$ cat src/rtl/bp_update_ctrl_pkg.sv
// Shared definitions for the branch-predictor PHT update path:
// 2-bit counter encoding, FSM state type and the index/update helpers.
package bp_pkg;

    // Two-bit counter encoding (Gray-ordered so each step flips one bit)
    localparam logic [1:0] SNT = 2'b00;  // strongly not taken
    localparam logic [1:0] WNT = 2'b01;  // weakly not taken
    localparam logic [1:0] WT  = 2'b11;  // weakly taken
    localparam logic [1:0] ST  = 2'b10;  // strongly taken

    localparam int GHR_LENGTH_DEF = 8;

    typedef enum logic {
        S_INIT = 1'b0,
        S_RUN  = 1'b1
    } state_t;

    // Saturating step along SNT <-> WNT <-> WT <-> ST
    function automatic logic [1:0] sat_update(input logic [1:0] cnt, input logic take);
        logic [1:0] res;
        case (cnt)
            SNT:     res = take ? WNT : SNT;
            WNT:     res = take ? WT  : SNT;
            WT:      res = take ? ST  : WNT;
            default: res = take ? ST  : WT;
        endcase
        return res;
    endfunction

    // Word-aligned PC bits XOR history; caller keeps the low GHR_LENGTH bits
    function automatic logic [31:0] pht_index(input logic [31:0] pc, input logic [31:0] ghr);
        return (pc >> 2) ^ ghr;
    endfunction

endpackage

$ cat src/rtl/bp_update_ctrl_fifo.sv
// Small synchronous show-ahead FIFO holding pending PHT updates.
// Head data is visible combinationally so the PHT read can happen in the
// same cycle as the write-back.
module bp_upd_fifo #(
    parameter int WIDTH = 9,
    parameter int DEPTH = 4
) (
    input  logic             clk,
    input  logic             rst,
    input  logic             i_push,
    input  logic [WIDTH-1:0] i_wdata,
    input  logic             i_pop,
    output logic [WIDTH-1:0] o_rdata,
    output logic             o_full,
    output logic             o_empty
);

    localparam int AW = $clog2(DEPTH);

    logic [WIDTH-1:0] r_mem [DEPTH];
    logic [AW:0]      r_wptr;
    logic [AW:0]      r_rptr;
    logic             w_push;
    logic             w_pop;

    // Pointers carry one extra wrap bit to tell full from empty
    assign o_empty = (r_wptr == r_rptr);
    assign o_full  = (r_wptr[AW] != r_rptr[AW]) &&
                     (r_wptr[AW-1:0] == r_rptr[AW-1:0]);
    assign w_push  = i_push && !o_full;
    assign w_pop   = i_pop && !o_empty;
    assign o_rdata = r_mem[r_rptr[AW-1:0]];

    // Storage write; contents need no reset since the pointers gate validity
    always_ff @(posedge clk) begin
        if (w_push) begin
            r_mem[r_wptr[AW-1:0]] <= i_wdata;
        end
    end

    // Pointer update; reset drops every queued entry
    always_ff @(posedge clk) begin
        if (rst) begin
            r_wptr <= '0;
            r_rptr <= '0;
        end else begin
            if (w_push) begin
                r_wptr <= r_wptr + 1'b1;
            end
            if (w_pop) begin
                r_rptr <= r_rptr + 1'b1;
            end
        end
    end

endmodule

$ cat src/rtl/bp_update_ctrl.sv
// PHT write sequencer: initial sweep of every counter, then buffered
// read-modify-write of resolved branches, GHR restore on mispredicts,
// and branch / mispredict statistics.
module bp_update_ctrl
    import bp_pkg::*;
#(
    parameter int         GHR_LENGTH = GHR_LENGTH_DEF,
    parameter int         FIFO_DEPTH = 4,
    parameter logic [1:0] INIT_CNT   = 2'b11
) (
    input  logic                  clk,
    input  logic                  rst,
    input  logic                  upd_valid,
    output logic                  upd_ready,
    input  logic [31:0]           upd_pc,
    input  logic [GHR_LENGTH-1:0] upd_ghr,
    input  logic                  upd_take,
    input  logic                  upd_pred,
    output logic [GHR_LENGTH-1:0] pht_raddr,
    input  logic [1:0]            pht_rdata,
    input  logic                  pht_wr_gnt,
    output logic                  pht_we,
    output logic [GHR_LENGTH-1:0] pht_waddr,
    output logic [1:0]            pht_wdata,
    output logic                  ghr_restore,
    output logic [GHR_LENGTH-1:0] ghr_restore_val,
    output logic                  init_done,
    output logic [31:0]           branch_cnt,
    output logic [31:0]           miss_cnt
);

    localparam int FW = GHR_LENGTH + 1;

    state_t                r_state;
    logic [GHR_LENGTH-1:0] r_init_idx;
    logic                  r_init_done;
    logic                  r_restore;
    logic [GHR_LENGTH-1:0] r_restore_val;
    logic [31:0]           r_branch_cnt;
    logic [31:0]           r_miss_cnt;

    logic                  w_in_run;
    logic                  w_accept;
    logic                  w_mispredict;
    logic                  w_pop;
    logic                  w_full;
    logic                  w_empty;
    logic [GHR_LENGTH-1:0] w_enq_idx;
    logic [FW-1:0]         w_fifo_wdata;
    logic [FW-1:0]         w_fifo_rdata;
    logic [GHR_LENGTH-1:0] w_head_idx;
    logic                  w_head_take;

    // Index is formed at enqueue so the queue stores only index + direction
    assign w_enq_idx    = GHR_LENGTH'(pht_index(upd_pc, 32'(upd_ghr)));
    assign w_fifo_wdata = {upd_take, w_enq_idx};
    assign w_head_take  = w_fifo_rdata[FW-1];
    assign w_head_idx   = w_fifo_rdata[GHR_LENGTH-1:0];

    assign w_in_run     = (r_state == S_RUN);
    assign upd_ready    = w_in_run && !w_full;
    assign w_accept     = upd_valid && upd_ready;
    assign w_mispredict = upd_take ^ upd_pred;
    assign w_pop        = w_in_run && !w_empty && pht_wr_gnt;

    bp_upd_fifo #(
        .WIDTH (FW),
        .DEPTH (FIFO_DEPTH)
    ) u_fifo (
        .clk     (clk),
        .rst     (rst),
        .i_push  (w_accept),
        .i_wdata (w_fifo_wdata),
        .i_pop   (w_pop),
        .o_rdata (w_fifo_rdata),
        .o_full  (w_full),
        .o_empty (w_empty)
    );

    // Read side always points at the queue head; don't-care when empty
    assign pht_raddr = w_head_idx;

    // Write port mux: init sweep owns the port, otherwise head RMW when granted
    always_comb begin
        pht_we    = 1'b0;
        pht_waddr = w_head_idx;
        pht_wdata = sat_update(pht_rdata, w_head_take);
        if (!w_in_run) begin
            pht_we    = 1'b1;
            pht_waddr = r_init_idx;
            pht_wdata = INIT_CNT;
        end else begin
            pht_we    = w_pop;
        end
    end

    // INIT/RUN sequencer: one init write per cycle, then stay in RUN
    always_ff @(posedge clk) begin
        if (rst) begin
            r_state     <= S_INIT;
            r_init_idx  <= '0;
            r_init_done <= 1'b0;
        end else begin
            case (r_state)
                S_INIT: begin
                    r_init_idx <= r_init_idx + 1'b1;
                    if (r_init_idx == '1) begin
                        r_state     <= S_RUN;
                        r_init_done <= 1'b1;
                    end
                end
                default: begin
                    r_state <= S_RUN;
                end
            endcase
        end
    end

    // Restore pulse lasts one cycle per accepted mispredict
    always_ff @(posedge clk) begin
        if (rst) begin
            r_restore     <= 1'b0;
            r_restore_val <= '0;
        end else if (w_accept && w_mispredict) begin
            r_restore     <= 1'b1;
            r_restore_val <= {upd_ghr[GHR_LENGTH-2:0], upd_take};
        end else begin
            r_restore     <= 1'b0;
        end
    end

    // Wrapping statistics counters
    always_ff @(posedge clk) begin
        if (rst) begin
            r_branch_cnt <= '0;
            r_miss_cnt   <= '0;
        end else if (w_accept) begin
            r_branch_cnt <= r_branch_cnt + 32'd1;
            if (w_mispredict) begin
                r_miss_cnt <= r_miss_cnt + 32'd1;
            end
        end
    end

    assign init_done       = r_init_done;
    assign ghr_restore     = r_restore;
    assign ghr_restore_val = r_restore_val;
    assign branch_cnt      = r_branch_cnt;
    assign miss_cnt        = r_miss_cnt;

endmodule
$ cat config.mk
export PLATFORM = ihp-sg13g2
export DESIGN_NAME = bp_update_ctrl
export DESIGN_NICKNAME = d
export VERILOG_FILES = /design/src/rtl/bp_update_ctrl_pkg.sv /design/src/rtl/bp_update_ctrl_fifo.sv /design/src/rtl/bp_update_ctrl.sv
export SDC_FILE = /design/constraint.sdc
export NUM_CORES = 1
export LEC_CHECK = 0
export ABC_AREA = 1
export BUFFER_PORTS_ARGS = -buffer_cell sg13g2_buf_2
export CAP_MARGIN = 30
export CORE_ASPECT_RATIO = 0.8
export CORE_MARGIN = 18
export CORE_UTILIZATION = 35
export CTS_BUF_LIST = sg13g2_buf_8
export DETAILED_ROUTE_END_ITERATION = 12
export GPL_TIMING_DRIVEN = 0
export HOLD_SLACK_MARGIN = 0.06
export PLACE_DENSITY = 0.55
export SLEW_MARGIN = 20
export SYNTH_ARGS = -nofsm -noshare
export SYNTH_HDL_FRONTEND = slang
export SYNTH_SLANG_ARGS = --single-unit
$ cat constraint.sdc
create_clock -name clk -period 3 [get_ports clk]
set_input_delay 0.3 -clock clk [delete_from_list [all_inputs] [get_ports clk]]
set_output_delay 0.3 -clock clk [all_outputs]
set_load 0.01 [all_outputs]
$ cat ihp-sg13g2_excerpts/config.mk
# Excerpt of ihp-sg13g2/config.mk
# The design's config.mk overrides what is set with ?=.
export DONT_USE_CELLS += \
sg13g2_lgcp_1 \
sg13g2_sighold \
sg13g2_slgcp_1 \
sg13g2_dfrbp_2
export MIN_ROUTING_LAYER    ?= Metal2
export MAX_ROUTING_LAYER    ?= Metal5
$ cat ihp-sg13g2_excerpts/tech.lef
# Excerpt of ihp-sg13g2/lef/sg13g2_tech.lef
LAYER Metal1
  TYPE ROUTING ;
  DIRECTION HORIZONTAL ;
  PITCH 0.42 ;
  WIDTH 0.16 ;
END Metal1
LAYER Metal2
  TYPE ROUTING ;
  DIRECTION VERTICAL ;
  PITCH 0.48 ;
  WIDTH 0.20 ;
END Metal2
LAYER Metal3
  TYPE ROUTING ;
  DIRECTION HORIZONTAL ;
  PITCH 0.42 ;
  WIDTH 0.20 ;
END Metal3
LAYER Metal4
  TYPE ROUTING ;
  DIRECTION VERTICAL ;
  PITCH 0.48 ;
  WIDTH 0.20 ;
END Metal4
LAYER Metal5
  TYPE ROUTING ;
  DIRECTION HORIZONTAL ;
  PITCH 0.42 ;
  WIDTH 0.20 ;
END Metal5
# Excerpt of ihp-sg13g2/lef/sg13g2_stdcell.lef
SITE CoreSite
  CLASS CORE ;
  SIZE 0.48 BY 3.78 ;
END CoreSite
$ cat ihp-sg13g2_excerpts/setRC.tcl
# Excerpt of ihp-sg13g2/setRC.tcl
# Resistance in kohm and capacitance in pF, per um of wire. Final timing uses extracted values instead.
set_layer_rc -layer Metal2 -resistance 2.53519E-03 -capacitance 1.69121E-04
set_layer_rc -layer Metal3 -resistance 1.54329E-03 -capacitance 1.82832E-04
set_layer_rc -layer Metal4 -resistance 6.31424E-04 -capacitance 1.66454E-04
set_layer_rc -layer Metal5 -resistance 6.84051E-04 -capacitance 8.57431E-05
set_wire_rc -signal -resistance 2.07259E-03 -capacitance 1.73072E-04
set_wire_rc -clock -resistance 2.48603E-03 -capacitance 1.44812E-04
$ cat ihp-sg13g2_excerpts/cells.lib
/* Parts of the Liberty data used for synthesis and timing (excerpt, values as in the source).
   Cells: for some kinds of gate, the type with the most instances after synthesis. It also covers
   part of the worst setup path after layout. Delay tables are given for some arcs of that path, cut
   to the rows and columns near its slews and loads. The other tables are samples, cut to their
   first index points. Everything else is left out. */
/* ihp-sg13g2/lib/sg13g2_stdcell_typ_1p20V_25C.lib */
library (sg13g2_stdcell_typ_1p20V_25C) {
  delay_model : table_lookup;
  capacitive_load_unit (1,pf);
  leakage_power_unit : "1pW";
  time_unit : "1ns";
  voltage_unit : "1V";
  input_threshold_pct_fall : 50;
  input_threshold_pct_rise : 50;
  nom_temperature : 25;
  nom_voltage : 1.2;
  output_threshold_pct_fall : 50;
  output_threshold_pct_rise : 50;
  slew_lower_threshold_pct_fall : 20;
  slew_lower_threshold_pct_rise : 20;
  slew_upper_threshold_pct_fall : 80;
  slew_upper_threshold_pct_rise : 80;
  operating_conditions (sg13g2_stdcell_typ_1p20V_25C) {
    process : 1;
    temperature : 25;
    voltage : 1.2;
  }
  power_lut_template (POWER_7x7ds1) {
    variable_1 : input_transition_time;
    variable_2 : total_output_net_capacitance;
  }
  lu_table_template (TIMING_DELAY_7x7ds1) {
    variable_1 : input_net_transition;
    variable_2 : total_output_net_capacitance;
  }
  power_lut_template (passive_POWER_7x1ds1) {
    variable_1 : input_transition_time;
  }
  cell (sg13g2_a21oi_1) {
    area : 9.072;
    cell_leakage_power : 114.477;
    pin (Y) {
      direction : "output";
      function : "!((A1*A2)+B1)";
      max_capacitance : 0.3;
    }
    pin (A1) {
      direction : "input";
      capacitance : 0.00301392;
      rise_capacitance : 0.00298592;
      fall_capacitance : 0.00304192;
    }
    pin (A2) {
      direction : "input";
      capacitance : 0.00304949;
      rise_capacitance : 0.00309582;
      fall_capacitance : 0.00300316;
    }
    pin (B1) {
      direction : "input";
      capacitance : 0.00287829;
      rise_capacitance : 0.0029488;
      fall_capacitance : 0.00280779;
    }
  }
  cell (sg13g2_and2_1) {
    area : 9.072;
    pin (X) {
      direction : "output";
      function : "(A*B)";
      max_capacitance : 0.3;
      timing () {
        related_pin : "A";
        timing_sense : positive_unate;
        timing_type : combinational;
        cell_rise (TIMING_DELAY_7x7ds1) {
          index_1 ("0.0966, 0.174");
          index_2 ("0.001, 0.0234");
          values ( \
            "0.0984872, 0.168245", \
            "0.119611, 0.190195" \
          );
        }
      }
    }
    pin (A) {
      direction : "input";
      capacitance : 0.00254256;
      rise_capacitance : 0.00254437;
      fall_capacitance : 0.00254074;
    }
    pin (B) {
      direction : "input";
      capacitance : 0.00253612;
      rise_capacitance : 0.0025895;
      fall_capacitance : 0.00248274;
    }
  }
  cell (sg13g2_buf_4) {
    area : 14.5152;
    pin (X) {
      direction : "output";
      function : "A";
      max_capacitance : 1.2;
      timing () {
        related_pin : "A";
        timing_sense : positive_unate;
        timing_type : combinational;
        cell_fall (TIMING_DELAY_7x7ds1) {
          index_1 ("0.0186, 0.0966, 0.174");
          index_2 ("0.001, 0.0936");
          values ( \
            "0.0624446, 0.126646", \
            "0.0998451, 0.165055", \
            "0.124525, 0.191821" \
          );
        }
      }
    }
    pin (A) {
      direction : "input";
      capacitance : 0.00370215;
      rise_capacitance : 0.0038592;
      fall_capacitance : 0.00354511;
    }
  }
  cell (sg13g2_dfrbpq_1) {
    area : 48.9888;
    cell_leakage_power : 510.516;
    pin (Q) {
      direction : "output";
      function : "IQ";
      max_capacitance : 0.3;
    }
    pin (CLK) {
      direction : "input";
      capacitance : 0.00276968;
      rise_capacitance : 0.00296935;
      fall_capacitance : 0.00253673;
      internal_power () {
        rise_power (passive_POWER_7x1ds1) {
          index_1 ("0.0186, 0.0966, 0.174");
          values ( \
            "0.0110468, 0.0106605, 0.0106869" \
          );
        }
      }
    }
    pin (D) {
      direction : "input";
      capacitance : 0.00141962;
      rise_capacitance : 0.00140953;
      fall_capacitance : 0.00142972;
    }
    pin (RESET_B) {
      direction : "input";
      capacitance : 0.00508666;
      rise_capacitance : 0.00509659;
      fall_capacitance : 0.00507838;
    }
    ff (IQ,IQN) {
      clear : "RESET_B'";
      clocked_on : "CLK";
      next_state : "D";
    }
  }
  cell (sg13g2_inv_1) {
    area : 5.4432;
    cell_leakage_power : 63.0032;
    pin (Y) {
      direction : "output";
      function : "!(A)";
      max_capacitance : 0.3;
    }
    pin (A) {
      direction : "input";
      capacitance : 0.00286745;
      rise_capacitance : 0.0029192;
      fall_capacitance : 0.00281571;
    }
  }
  cell (sg13g2_inv_2) {
    area : 7.2576;
    pin (Y) {
      direction : "output";
      function : "!(A)";
      max_capacitance : 0.6;
      timing () {
        related_pin : "A";
        timing_sense : negative_unate;
        timing_type : combinational;
        cell_rise (TIMING_DELAY_7x7ds1) {
          index_1 ("0.0186, 0.0966, 0.174, 0.3294");
          index_2 ("0.001, 0.0468");
          values ( \
            "0.0178818, 0.0843021", \
            "0.0336635, 0.126716", \
            "0.0413265, 0.160105", \
            "0.0504743, 0.212087" \
          );
        }
      }
    }
    pin (A) {
      direction : "input";
      capacitance : 0.00567488;
      rise_capacitance : 0.0057764;
      fall_capacitance : 0.00557335;
    }
  }
  cell (sg13g2_nand2_1) {
    area : 7.2576;
    cell_leakage_power : 81.2456;
    pin (Y) {
      direction : "output";
      function : "!(A*B)";
      max_capacitance : 0.3;
    }
    pin (A) {
      direction : "input";
      capacitance : 0.00288593;
      rise_capacitance : 0.00292764;
      fall_capacitance : 0.00284422;
    }
    pin (B) {
      direction : "input";
      capacitance : 0.00297812;
      rise_capacitance : 0.00309603;
      fall_capacitance : 0.0028602;
    }
  }
  cell (sg13g2_nor2_1) {
    area : 7.2576;
    cell_leakage_power : 82.9235;
    pin (Y) {
      direction : "output";
      function : "!(A+B)";
      max_capacitance : 0.3;
      internal_power () {
        related_pin : "B";
        rise_power (POWER_7x7ds1) {
          index_1 ("0.0186, 0.0966, 0.174");
          index_2 ("0.001, 0.0234, 0.039");
          values ( \
            "0.00214703, 0.00254861, 0.00255102", \
            "0.00206685, 0.00230515, 0.00233929", \
            "0.00221496, 0.00228389, 0.00230219" \
          );
        }
      }
    }
    pin (A) {
      direction : "input";
      capacitance : 0.00304068;
      rise_capacitance : 0.00301218;
      fall_capacitance : 0.00306918;
    }
    pin (B) {
      direction : "input";
      capacitance : 0.00291906;
      rise_capacitance : 0.00299277;
      fall_capacitance : 0.00284534;
    }
  }
  cell (sg13g2_nor2_2) {
    area : 10.8864;
    pin (Y) {
      direction : "output";
      function : "!(A+B)";
      max_capacitance : 0.3;
      timing () {
        related_pin : "B";
        timing_sense : negative_unate;
        timing_type : combinational;
        cell_rise (TIMING_DELAY_7x7ds1) {
          index_1 ("0.0186, 0.0966");
          index_2 ("0.001, 0.0234, 0.039");
          values ( \
            "0.0310609, 0.0993172, 0.144975", \
            "0.0515849, 0.133242, 0.179925" \
          );
        }
      }
    }
    pin (A) {
      direction : "input";
      capacitance : 0.00580332;
      rise_capacitance : 0.0057576;
      fall_capacitance : 0.00584904;
    }
    pin (B) {
      direction : "input";
      capacitance : 0.00560432;
      rise_capacitance : 0.00575112;
      fall_capacitance : 0.00545751;
    }
  }
}
After elaboration in Yosys (flattened, before gate mapping)
Memory sizes are Yosys's and may differ from the RTL's. A register that Yosys moved wholly into a read port is not among the register bits. Cells that the tools add are included.

Register bits after elaboration: 89. Output and inout bits: 94. RAM bits: 36. Memories kept: 1. Input port bits: 48.

Memory list: u_fifo.r_mem (depth 4, width 9, rd ports 1, clocked after Yosys merged registers in 1, write ports 1, RTL line bp_update_ctrl_fifo.sv:20) `logic [WIDTH-1:0] r_mem [DEPTH];`.

Reductions and logical operators: 13. Multiplexer cells: 15. Eq/ne operators: 6. Bitwise logic cells: 3. $add $sub $neg: 5.

Operators by type and width (number): $add A32 B1 Y32 const B (2); $mux W2 (5); $add A8 B1 Y8 const B (1); $eq A8 B8 Y1 const B (1); $logic_and A1 B1 Y1 (8); $mux W1 (8); $mux W8 (1); $xor A8 B8 Y8 (1); $add A3 B1 Y3 const B (2); $pmux W2 S3 (1); $reduce_and A2 Y1 (2); $eq A3 B3 Y1 (1); $eq A2 B1 Y1 const B (1); $eq A2 B2 Y1 (1); $eq A2 B2 Y1 const B (1); $logic_not A1 Y1 (2); $logic_not A2 Y1 (1); $ne A1 B1 Y1 (1); $not A1 Y1 (1); $xor A1 B1 Y1 (1).

Depth between registers and ports, before layout
Depth after elaboration: 8. Mapped depth: 24. Depth with buffers taken out: 23.

Hierarchy
Synthesis repeated with hierarchy kept, for this count alone.

Cells, all modules: 726. Area, all modules: 11230.8 sq um.

Modules (own cells, without submodules): bp_update_ctrl (area an instance 7203.2 sq um, sequential area each 4066.1 sq um, cells each 460, instances 1); bp_upd_fifo (area an instance 4027.6 sq um, sequential area each 2155.5 sq um, cells each 266, instances 1).

Worst setup path before layout
OpenSTA, ideal clock, no wires.

Path type: register to register. From: reg u_fifo.r_wptr[0]. To: reg r_miss_cnt[25], in the netlist miss_cnt[25]. Cell stages (with the launch flop): 24. Data required time: 2875 ps. Arrival time: 1933 ps. Setup slack: 941 ps. Library setup time: 125 ps. Path through: dfrbpq_1 buf_4 xnor2_1 nand3b_1 and2_2 nand2_2 inv_2 nand2_2 nor3_2 nand2_2 nor2_2 nand2_2 nor2b_2 nand2_2 nor4_2 nand2_2 nor2b_2 nand2_2 nor2_2 nand2_2 nor2b_2 nand2_2 nor3_1 nor3_2.

Word-level cells in the longest chain between the ends: 6.

RTL lines: start: declaration (RTL line bp_update_ctrl_fifo.sv:21) `logic [AW:0] r_wptr;`; start signal: assignment (RTL line bp_update_ctrl_fifo.sv:48) `r_wptr <= r_wptr + 1'b1;`; $eq A2 B2 Y1 (RTL line bp_update_ctrl_fifo.sv:29) `(r_wptr[AW-1:0] == r_rptr[AW-1:0]);`; $logic_and A1 B1 Y1 (RTL line bp_update_ctrl_fifo.sv:28) `assign o_full = (r_wptr[AW] != r_rptr[AW]) &&`; $logic_not A1 Y1 (RTL line bp_update_ctrl.sv:61) `assign upd_ready = w_in_run && !w_full;`; $logic_and A1 B1 Y1 (RTL line bp_update_ctrl.sv:61); named net upd_ready (RTL line bp_update_ctrl.sv:14) `output logic upd_ready,`; $logic_and A1 B1 Y1 (RTL line bp_update_ctrl.sv:62) `assign w_accept = upd_valid && upd_ready;`; $reduce_and A2 Y1 (no line); end signal: assignment (RTL line bp_update_ctrl.sv:140) `r_miss_cnt <= r_miss_cnt + 32'd1;`; end: declaration (RTL line bp_update_ctrl.sv:40) `logic [31:0] r_miss_cnt;`.

The timed path passes the listed nets, and every way through them passes these cells. A chain may end at the register's enable or synchronous reset.

Worst setup path after layout
From: reg u_fifo.r_wptr[0]. To: reg r_branch_cnt[23], in the netlist branch_cnt[23].

Word-level cells in the longest chain between the ends: 5.

RTL lines: $eq A2 B2 Y1 (RTL line bp_update_ctrl_fifo.sv:29); $logic_and A1 B1 Y1 (RTL line bp_update_ctrl_fifo.sv:28); $logic_not A1 Y1 (RTL line bp_update_ctrl.sv:61); $logic_and A1 B1 Y1 (RTL line bp_update_ctrl.sv:61); $logic_and A1 B1 Y1 (RTL line bp_update_ctrl.sv:62); end signal: assignment (RTL line bp_update_ctrl.sv:138) `r_branch_cnt <= r_branch_cnt + 32'd1;`; end: declaration (RTL line bp_update_ctrl.sv:39) `logic [31:0] r_branch_cnt;`.

No other way between the ends.

Use of the excerpt's cells after synthesis
Instances and area: dfrbpq_1 (number 127, total area 6221.6 sq um); nor2_1 (number 83, total area 602.4 sq um); nand2_1 (number 77, total area 558.8 sq um); inv_1 (number 77, total area 419.1 sq um); a21oi_1 (number 49, total area 444.5 sq um); nor2_2 (number 4, total area 43.5 sq um); and2_1 (number 2, total area 18.1 sq um); buf_4 (number 1, total area 14.5 sq um); inv_2 (number 1, total area 7.3 sq um); types not in the excerpt (22) (number 258, total area 2884.6 sq um); total (number 679, total area 11214.5 sq um).

Slew, load and delay along the final worst setup path
Loads are pin plus wire capacitance. Wire resistance can move a delay away from a plain table lookup.

Path type: register to register. Launch clock arrival: 0.2947 ns.

Arcs: dfrbpq_1 (timing arc CLK -> Q, edges rise -> fall, wire delay to the input 0.0000 ns, slew at the input 0.0242 ns, load capacitance 0.0040 pF, arc delay 0.1644 ns); buf_4 (timing arc A -> X, edges fall -> fall, wire delay to the input 0.0000 ns, slew at the input 0.0225 ns, load capacitance 0.0278 pF, arc delay 0.0827 ns); xnor2_1 (timing arc B -> Y, edges fall -> fall, wire delay to the input 0.0004 ns, slew at the input 0.0348 ns, load capacitance 0.0081 pF, arc delay 0.1078 ns); nand3b_1 (timing arc C -> Y, edges fall -> rise, wire delay to the input 0.0001 ns, slew at the input 0.0682 ns, load capacitance 0.0052 pF, arc delay 0.0645 ns); and2_2 (timing arc A -> X, edges rise -> rise, wire delay to the input 0.0001 ns, slew at the input 0.0501 ns, load capacitance 0.0184 pF, arc delay 0.1264 ns); nand2_2 (timing arc A -> Y, edges rise -> fall, wire delay to the input 0.0004 ns, slew at the input 0.0542 ns, load capacitance 0.0524 pF, arc delay 0.1585 ns); inv_2 (timing arc A -> Y, edges fall -> rise, wire delay to the input 0.0014 ns, slew at the input 0.1630 ns, load capacitance 0.0273 pF, arc delay 0.1062 ns); and3_2 (timing arc A -> X, edges rise -> rise, wire delay to the input 0.0001 ns, slew at the input 0.0893 ns, load capacitance 0.0163 pF, arc delay 0.1731 ns); nand2_2 (timing arc A -> Y, edges rise -> fall, wire delay to the input 0.0002 ns, slew at the input 0.0580 ns, load capacitance 0.0144 pF, arc delay 0.0706 ns); nor3_2 (timing arc C -> Y, edges fall -> rise, wire delay to the input 0.0002 ns, slew at the input 0.0585 ns, load capacitance 0.0129 pF, arc delay 0.1129 ns); nand2_1 (timing arc A -> Y, edges rise -> fall, wire delay to the input 0.0001 ns, slew at the input 0.1165 ns, load capacitance 0.0102 pF, arc delay 0.1048 ns); nor2b_2 (timing arc A -> Y, edges fall -> rise, wire delay to the input 0.0001 ns, slew at the input 0.0824 ns, load capacitance 0.0171 pF, arc delay 0.0996 ns); nand2_2 (timing arc A -> Y, edges rise -> fall, wire delay to the input 0.0002 ns, slew at the input 0.0935 ns, load capacitance 0.0139 pF, arc delay 0.0816 ns); nor3_2 (timing arc C -> Y, edges fall -> rise, wire delay to the input 0.0001 ns, slew at the input 0.0627 ns, load capacitance 0.0127 pF, arc delay 0.1132 ns); and2_1 (timing arc A -> X, edges rise -> rise, wire delay to the input 0.0001 ns, slew at the input 0.1158 ns, load capacitance 0.0172 pF, arc delay 0.1544 ns); nand2_2 (timing arc A -> Y, edges rise -> fall, wire delay to the input 0.0002 ns, slew at the input 0.0816 ns, load capacitance 0.0164 pF, arc delay 0.0839 ns); nor3_2 (timing arc C -> Y, edges fall -> rise, wire delay to the input 0.0002 ns, slew at the input 0.0677 ns, load capacitance 0.0163 pF, arc delay 0.1314 ns); nand2_2 (timing arc A -> Y, edges rise -> fall, wire delay to the input 0.0002 ns, slew at the input 0.1369 ns, load capacitance 0.0097 pF, arc delay 0.0801 ns); nor2b_2 (timing arc A -> Y, edges fall -> rise, wire delay to the input 0.0001 ns, slew at the input 0.0584 ns, load capacitance 0.0142 pF, arc delay 0.0827 ns); nand2_2 (timing arc A -> Y, edges rise -> fall, wire delay to the input 0.0001 ns, slew at the input 0.0790 ns, load capacitance 0.0134 pF, arc delay 0.0754 ns); nor2_2 (timing arc B -> Y, edges fall -> rise, wire delay to the input 0.0001 ns, slew at the input 0.0592 ns, load capacitance 0.0086 pF, arc delay 0.0672 ns); nor2_1 (timing arc B -> Y, edges rise -> fall, wire delay to the input 0.0001 ns, slew at the input 0.0578 ns, load capacitance 0.0033 pF, arc delay 0.0393 ns); nor3_1 (timing arc C -> Y, edges fall -> rise, wire delay to the input 0.0000 ns, slew at the input 0.0283 ns, load capacitance 0.0025 pF, arc delay 0.0715 ns).

Arrival time: 2.6512 ns. Data required time: 3.1635 ns. Setup slack: 0.5122 ns.

==> impl_results.md <==
* Count of hold buffers inserted by post-cts repair at 0
* Number of global-route vias before repair at about 5,500
* Number of distinct library cells after synthesis at 31
* Number of storage elements in the synthesis netlist at ~130
* Clock root cell: sg13g2_buf_8
* Largest fanout on the critical path at 8
* Portion of the clock cycle consumed by the worst path in the final layout at about 83%
* Xor and xnor area share after synthesis at under 10%
* DPL Wire Length at 18.1 mm
* PnR Total Power at between 4 and 5 mW
* Crit path max-delay family: simple AND/OR/NAND/NOR gates
* Number of DRC markers after the initial detailed-route iteration at 139
* Cell type with the highest aggregate area in the netlist: sg13g2_dfrbpq_1
* Area fraction of the dominant cell type after synthesis at between 50% and 60%
* Post-route non-filler standard cell count at 996
* Number of failing hold endpoints at the final stage at 0
* Pins over their fanout limit at 1
* # Post-CTS Setup Buffers at 0
* Largest net degree at the start of global routing at 17
* CP endpoint kind: flop
* Clock buffer count from CTS at 49
* Mapped Area at 0.0112 sq mm
* Status: finished with violations
* Category of the critical setup timing path: reg -> reg
* Layout net count at 1,045
* Class of the most critical hold timing path: in -> reg
* CP Data Arrival Time at 2.65 ns
* Setup repair after global routing missed its margin: no
* First-pass iteration count of the detailed router at 6
* Syn avg cell area at 16.5 sq um
* Most prevalent standard cell on the critical path: sg13g2_nand2_2
* CP Data Required Time at about 3.2 ns
* Fraction of the mapped netlist area in compound gates at under 10%
* DIE AREA at 0.0463 sq mm
* Area growth, synth to finish at 29.5%
* CP max-delay cell: sg13g2_and3_2
* Number of stages on the worst setup path at 22
* GRT Resource Usage Total at 6.70%
* Overall via count from detail_route at 5,009
* Worst rel slew slack at 89.0%
* Y dimension of the die at 196 um
* Post-synthesis cell count at ~680
* Launching element type of the critical path: flop
* Cells along the critical path: buf_4, xnor2_1, nand3b_1, and2_2, nand2_2, inv_2, and3_2, nand2_2, nor3_2, nand2_1, nor2b_2, nand2_2, nor3_2, and2_1, nand2_2, nor3_2, nand2_2, nor2b_2, nand2_2, nor2_2, nor2_1, nor3_1
* Level count of the clock H-tree at 5
* Number of cells in the design after placement at approximately 950
* FP Rows at 42
* Largest family of logic cells by synthesized area: simple AND/OR/NAND/NOR gates
* Max-slew violation count at 0
* Path depth of the worst reg2reg path at 22
* Static Leakage at between 1000 and 1500 nW
* Chip Width at 236 um
* Clock transition time at the flip-flop clock pins of the worst setup and hold paths at 0.02 ns
* TritonCTS clock tree: done
* Detailed-route wire length at 22.8 mm
* Failing checks: fanout limit
* Post-detailed-route wirelength per cell at 22.9 um
* Inserted Diodes at 0
* Placeable core region at 0.0317 sq mm
* Remaining global-route overflow at 0
* Proportion of synthesized chip area in sequential cells at 55.5%
* Count of instances resized after the clock tree is built at 0
* Worst Hold Depth at 3
* Wire length of the first global-routing pass at 35.8 mm
* Synth Warn # at 1
* Clock Skew at 0.00471 ns
* Top post-synthesis cells by area: sg13g2_dfrbpq_1 55%, sg13g2_nor3_1 6.4%, sg13g2_mux2_1 5.5%
* Total DRC errors in the routed layout at 0
* Insertion delay of the later-clocked pin in the worst-skew pair at approximately 0.30 ns
* Number of failing setup endpoints in the final timing report at 0
* Final weighted congestion in routability-driven placement at a little under 0.5
* Initial antenna violation count at 0
* Share of synthesized cell area in and, or, nand and nor gates at 23.7%
* Time the final worst path needs with I/O delays and setup at 2.49 ns
* Fraction of final layout cells with drive strength greater than 1 at 20.0%
* Per-cell via count in the routed design at 5.03
* VDD IR-drop max at 4.66 mV
* Clock tree sinks at approximately 130
* Stage delay of the slowest cell on the critical path at 0.17 ns
* Worst Max-Slew Pin Slew at roughly 0.27 ns
* Pwr per Cell Area at 288 mW/mm^2
* Final setup TNS at 0 ns
* # Taps at 0
* Max-cap violation count at 0
* Finished Core Util at 45.8%
* I/O Pins at 142
* Mux contribution to synthesized area at 5.50%
* Buffers added on ports at 116
* Effective utilization at floorplan at a little over a third
* Count of nets left with antenna violations after detail routing at 0
* Combined buffer and inverter count along the critical path at 2
* Peak clock frequency supported by timing at 402 MHz
* Max Root-Sink Buffers at 3
area by class of cell:
type | count | area [sq um]
clock buffer | 49 | 1160
fill | 1965 | 17200
multi-input combinational | 446 | 4360
tie | 127 | 922
sequential | 127 | 6220
timing repair buffer | 141 | 1230
clock inverter | 1 | 5.44
inverter | 78 | 426
buffer | 27 | 203
Yosys cell counts:
library cell / n
sg13g2_nor3_1: 79
sg13g2_nor4_2: 1
sg13g2_nand2b_1: 2
sg13g2_a21o_1: 2
sg13g2_a21oi_1: 49
sg13g2_xor2_1: 13
sg13g2_nor2_1: 83
sg13g2_nand3_1: 14
sg13g2_and3_1: 1
sg13g2_buf_1: 26
sg13g2_nor2_2: 4
sg13g2_tiehi: 1
sg13g2_dfrbpq_1: 127
sg13g2_xnor2_1: 11
sg13g2_o21ai_1: 21
sg13g2_nor3_2: 6
sg13g2_nand2_1: 77
sg13g2_nor2b_1: 7
sg13g2_and2_2: 1
sg13g2_inv_2: 1
sg13g2_a22oi_1: 7
sg13g2_mux2_1: 34
sg13g2_buf_4: 1
sg13g2_nor2b_2: 5
sg13g2_nand4_1: 9
sg13g2_nor4_1: 1
sg13g2_nand3b_1: 2
sg13g2_and2_1: 2
sg13g2_inv_1: 77
sg13g2_nand2_2: 14
sg13g2_and3_2: 1
kinds of logic after synthesis:
group	count (synthesis)
simple gates	309
other cells	1
xor+xnor	24
compound gates	79
flops	127
buf+inv	105
mux	34
power breakdown:
| group | switching, mW | total [mW] | internal [mW] |
|---|---|---|---|
| combinational | 0.0686 | 0.106 | 0.0370 |
| clock | 0.555 | 1.75 | 1.19 |
| sequential | 0.00756 | 2.33 | 2.32 |
routing by layer:
metal | track usage, % | up-vias | wire length (um)
Metal1 | - | 2848 | -
Metal5 | 0 | - | 0
Metal3 | 12.0 | 20 | 10800
Metal4 | 0 | 0 | 135
Metal2 | 15.0 | 2141 | 11900
layout by cell type, fill, tap and decap left out:
cell type          n
sg13g2_xnor2_1    11
sg13g2_buf_8      49
sg13g2_xor2_1     13
sg13g2_buf_1      51
sg13g2_nand2b_1    2
sg13g2_buf_2     116
sg13g2_nand3b_1    2
sg13g2_inv_2       1
sg13g2_nor2_1     83
sg13g2_mux2_1     34
sg13g2_nor4_1      1
sg13g2_nor2_2      4
sg13g2_and3_1      1
sg13g2_nor4_2      1
sg13g2_nand4_1     9
sg13g2_nor3_2      6
sg13g2_nor2b_1     7
sg13g2_buf_4       1
sg13g2_dfrbpq_1  127
sg13g2_nand2_1    77
sg13g2_and3_2      1
sg13g2_nor3_1     79
sg13g2_and2_2      1
sg13g2_a21o_1      2
sg13g2_o21ai_1    21
sg13g2_tiehi     127
sg13g2_nand2_2    14
sg13g2_inv_1      78
sg13g2_and2_1      2
sg13g2_a22oi_1     7
sg13g2_nand3_1    14
sg13g2_a21oi_1    49
sg13g2_nor2b_2     5
registers in the layout (all words and copies together) (netlist names), named ones only:
name,flops
r_state,1
r_init_idx,8
u_fifo.r_wptr,3
u_fifo.r_rptr,3
branch_cnt,32
u_fifo.r_mem,36
miss_cnt,32
ghr_restore,1
ghr_restore_val,8
init_done,1
worst register-to-register path, stage by stage, from the launching register on:
cell             delay [ns]
sg13g2_dfrbpq_1        0.16
sg13g2_buf_4           0.08
sg13g2_xnor2_1         0.11
sg13g2_nand3b_1        0.06
sg13g2_and2_2          0.13
sg13g2_nand2_2         0.16
sg13g2_inv_2           0.11
sg13g2_and3_2          0.17
sg13g2_nand2_2         0.07
sg13g2_nor3_2          0.11
sg13g2_nand2_1         0.10
sg13g2_nor2b_2         0.10
sg13g2_nand2_2         0.08
sg13g2_nor3_2          0.11
sg13g2_and2_1          0.15
sg13g2_nand2_2         0.08
sg13g2_nor3_2          0.13
sg13g2_nand2_2         0.08
sg13g2_nor2b_2         0.08
sg13g2_nand2_2         0.08
sg13g2_nor2_2          0.07
sg13g2_nor2_1          0.04
sg13g2_nor3_1          0.07
stage by stage:
step,setup slack (ns),cell area (sq um),hold WS (ns)
CTS,0.496,14500,0.212
detailed placement,0.505,13400,0.279
finish,0.512,14500,0.236
floorplan,0.941,12100,0.274
global route,0.148,14500,0.215
global placement,0.522,13200,0.277
path summary, 6_finish.rpt:
| path | slack [ns] | start | endpoint |
|---|---|---|---|
| worst min register to register | 0.29 | ghr_restore_val[3] | ghr_restore_val[3] |
| worst max-delay path | 0.51 | u_fifo.r_wptr[0] | branch_cnt[23] |
| worst min-delay path | 0.24 | upd_ghr[6] | ghr_restore_val[7] |
| worst max register to register | 0.51 | u_fifo.r_wptr[0] | branch_cnt[23] |
No activity file was read; power rests on OpenSTA's default activity.
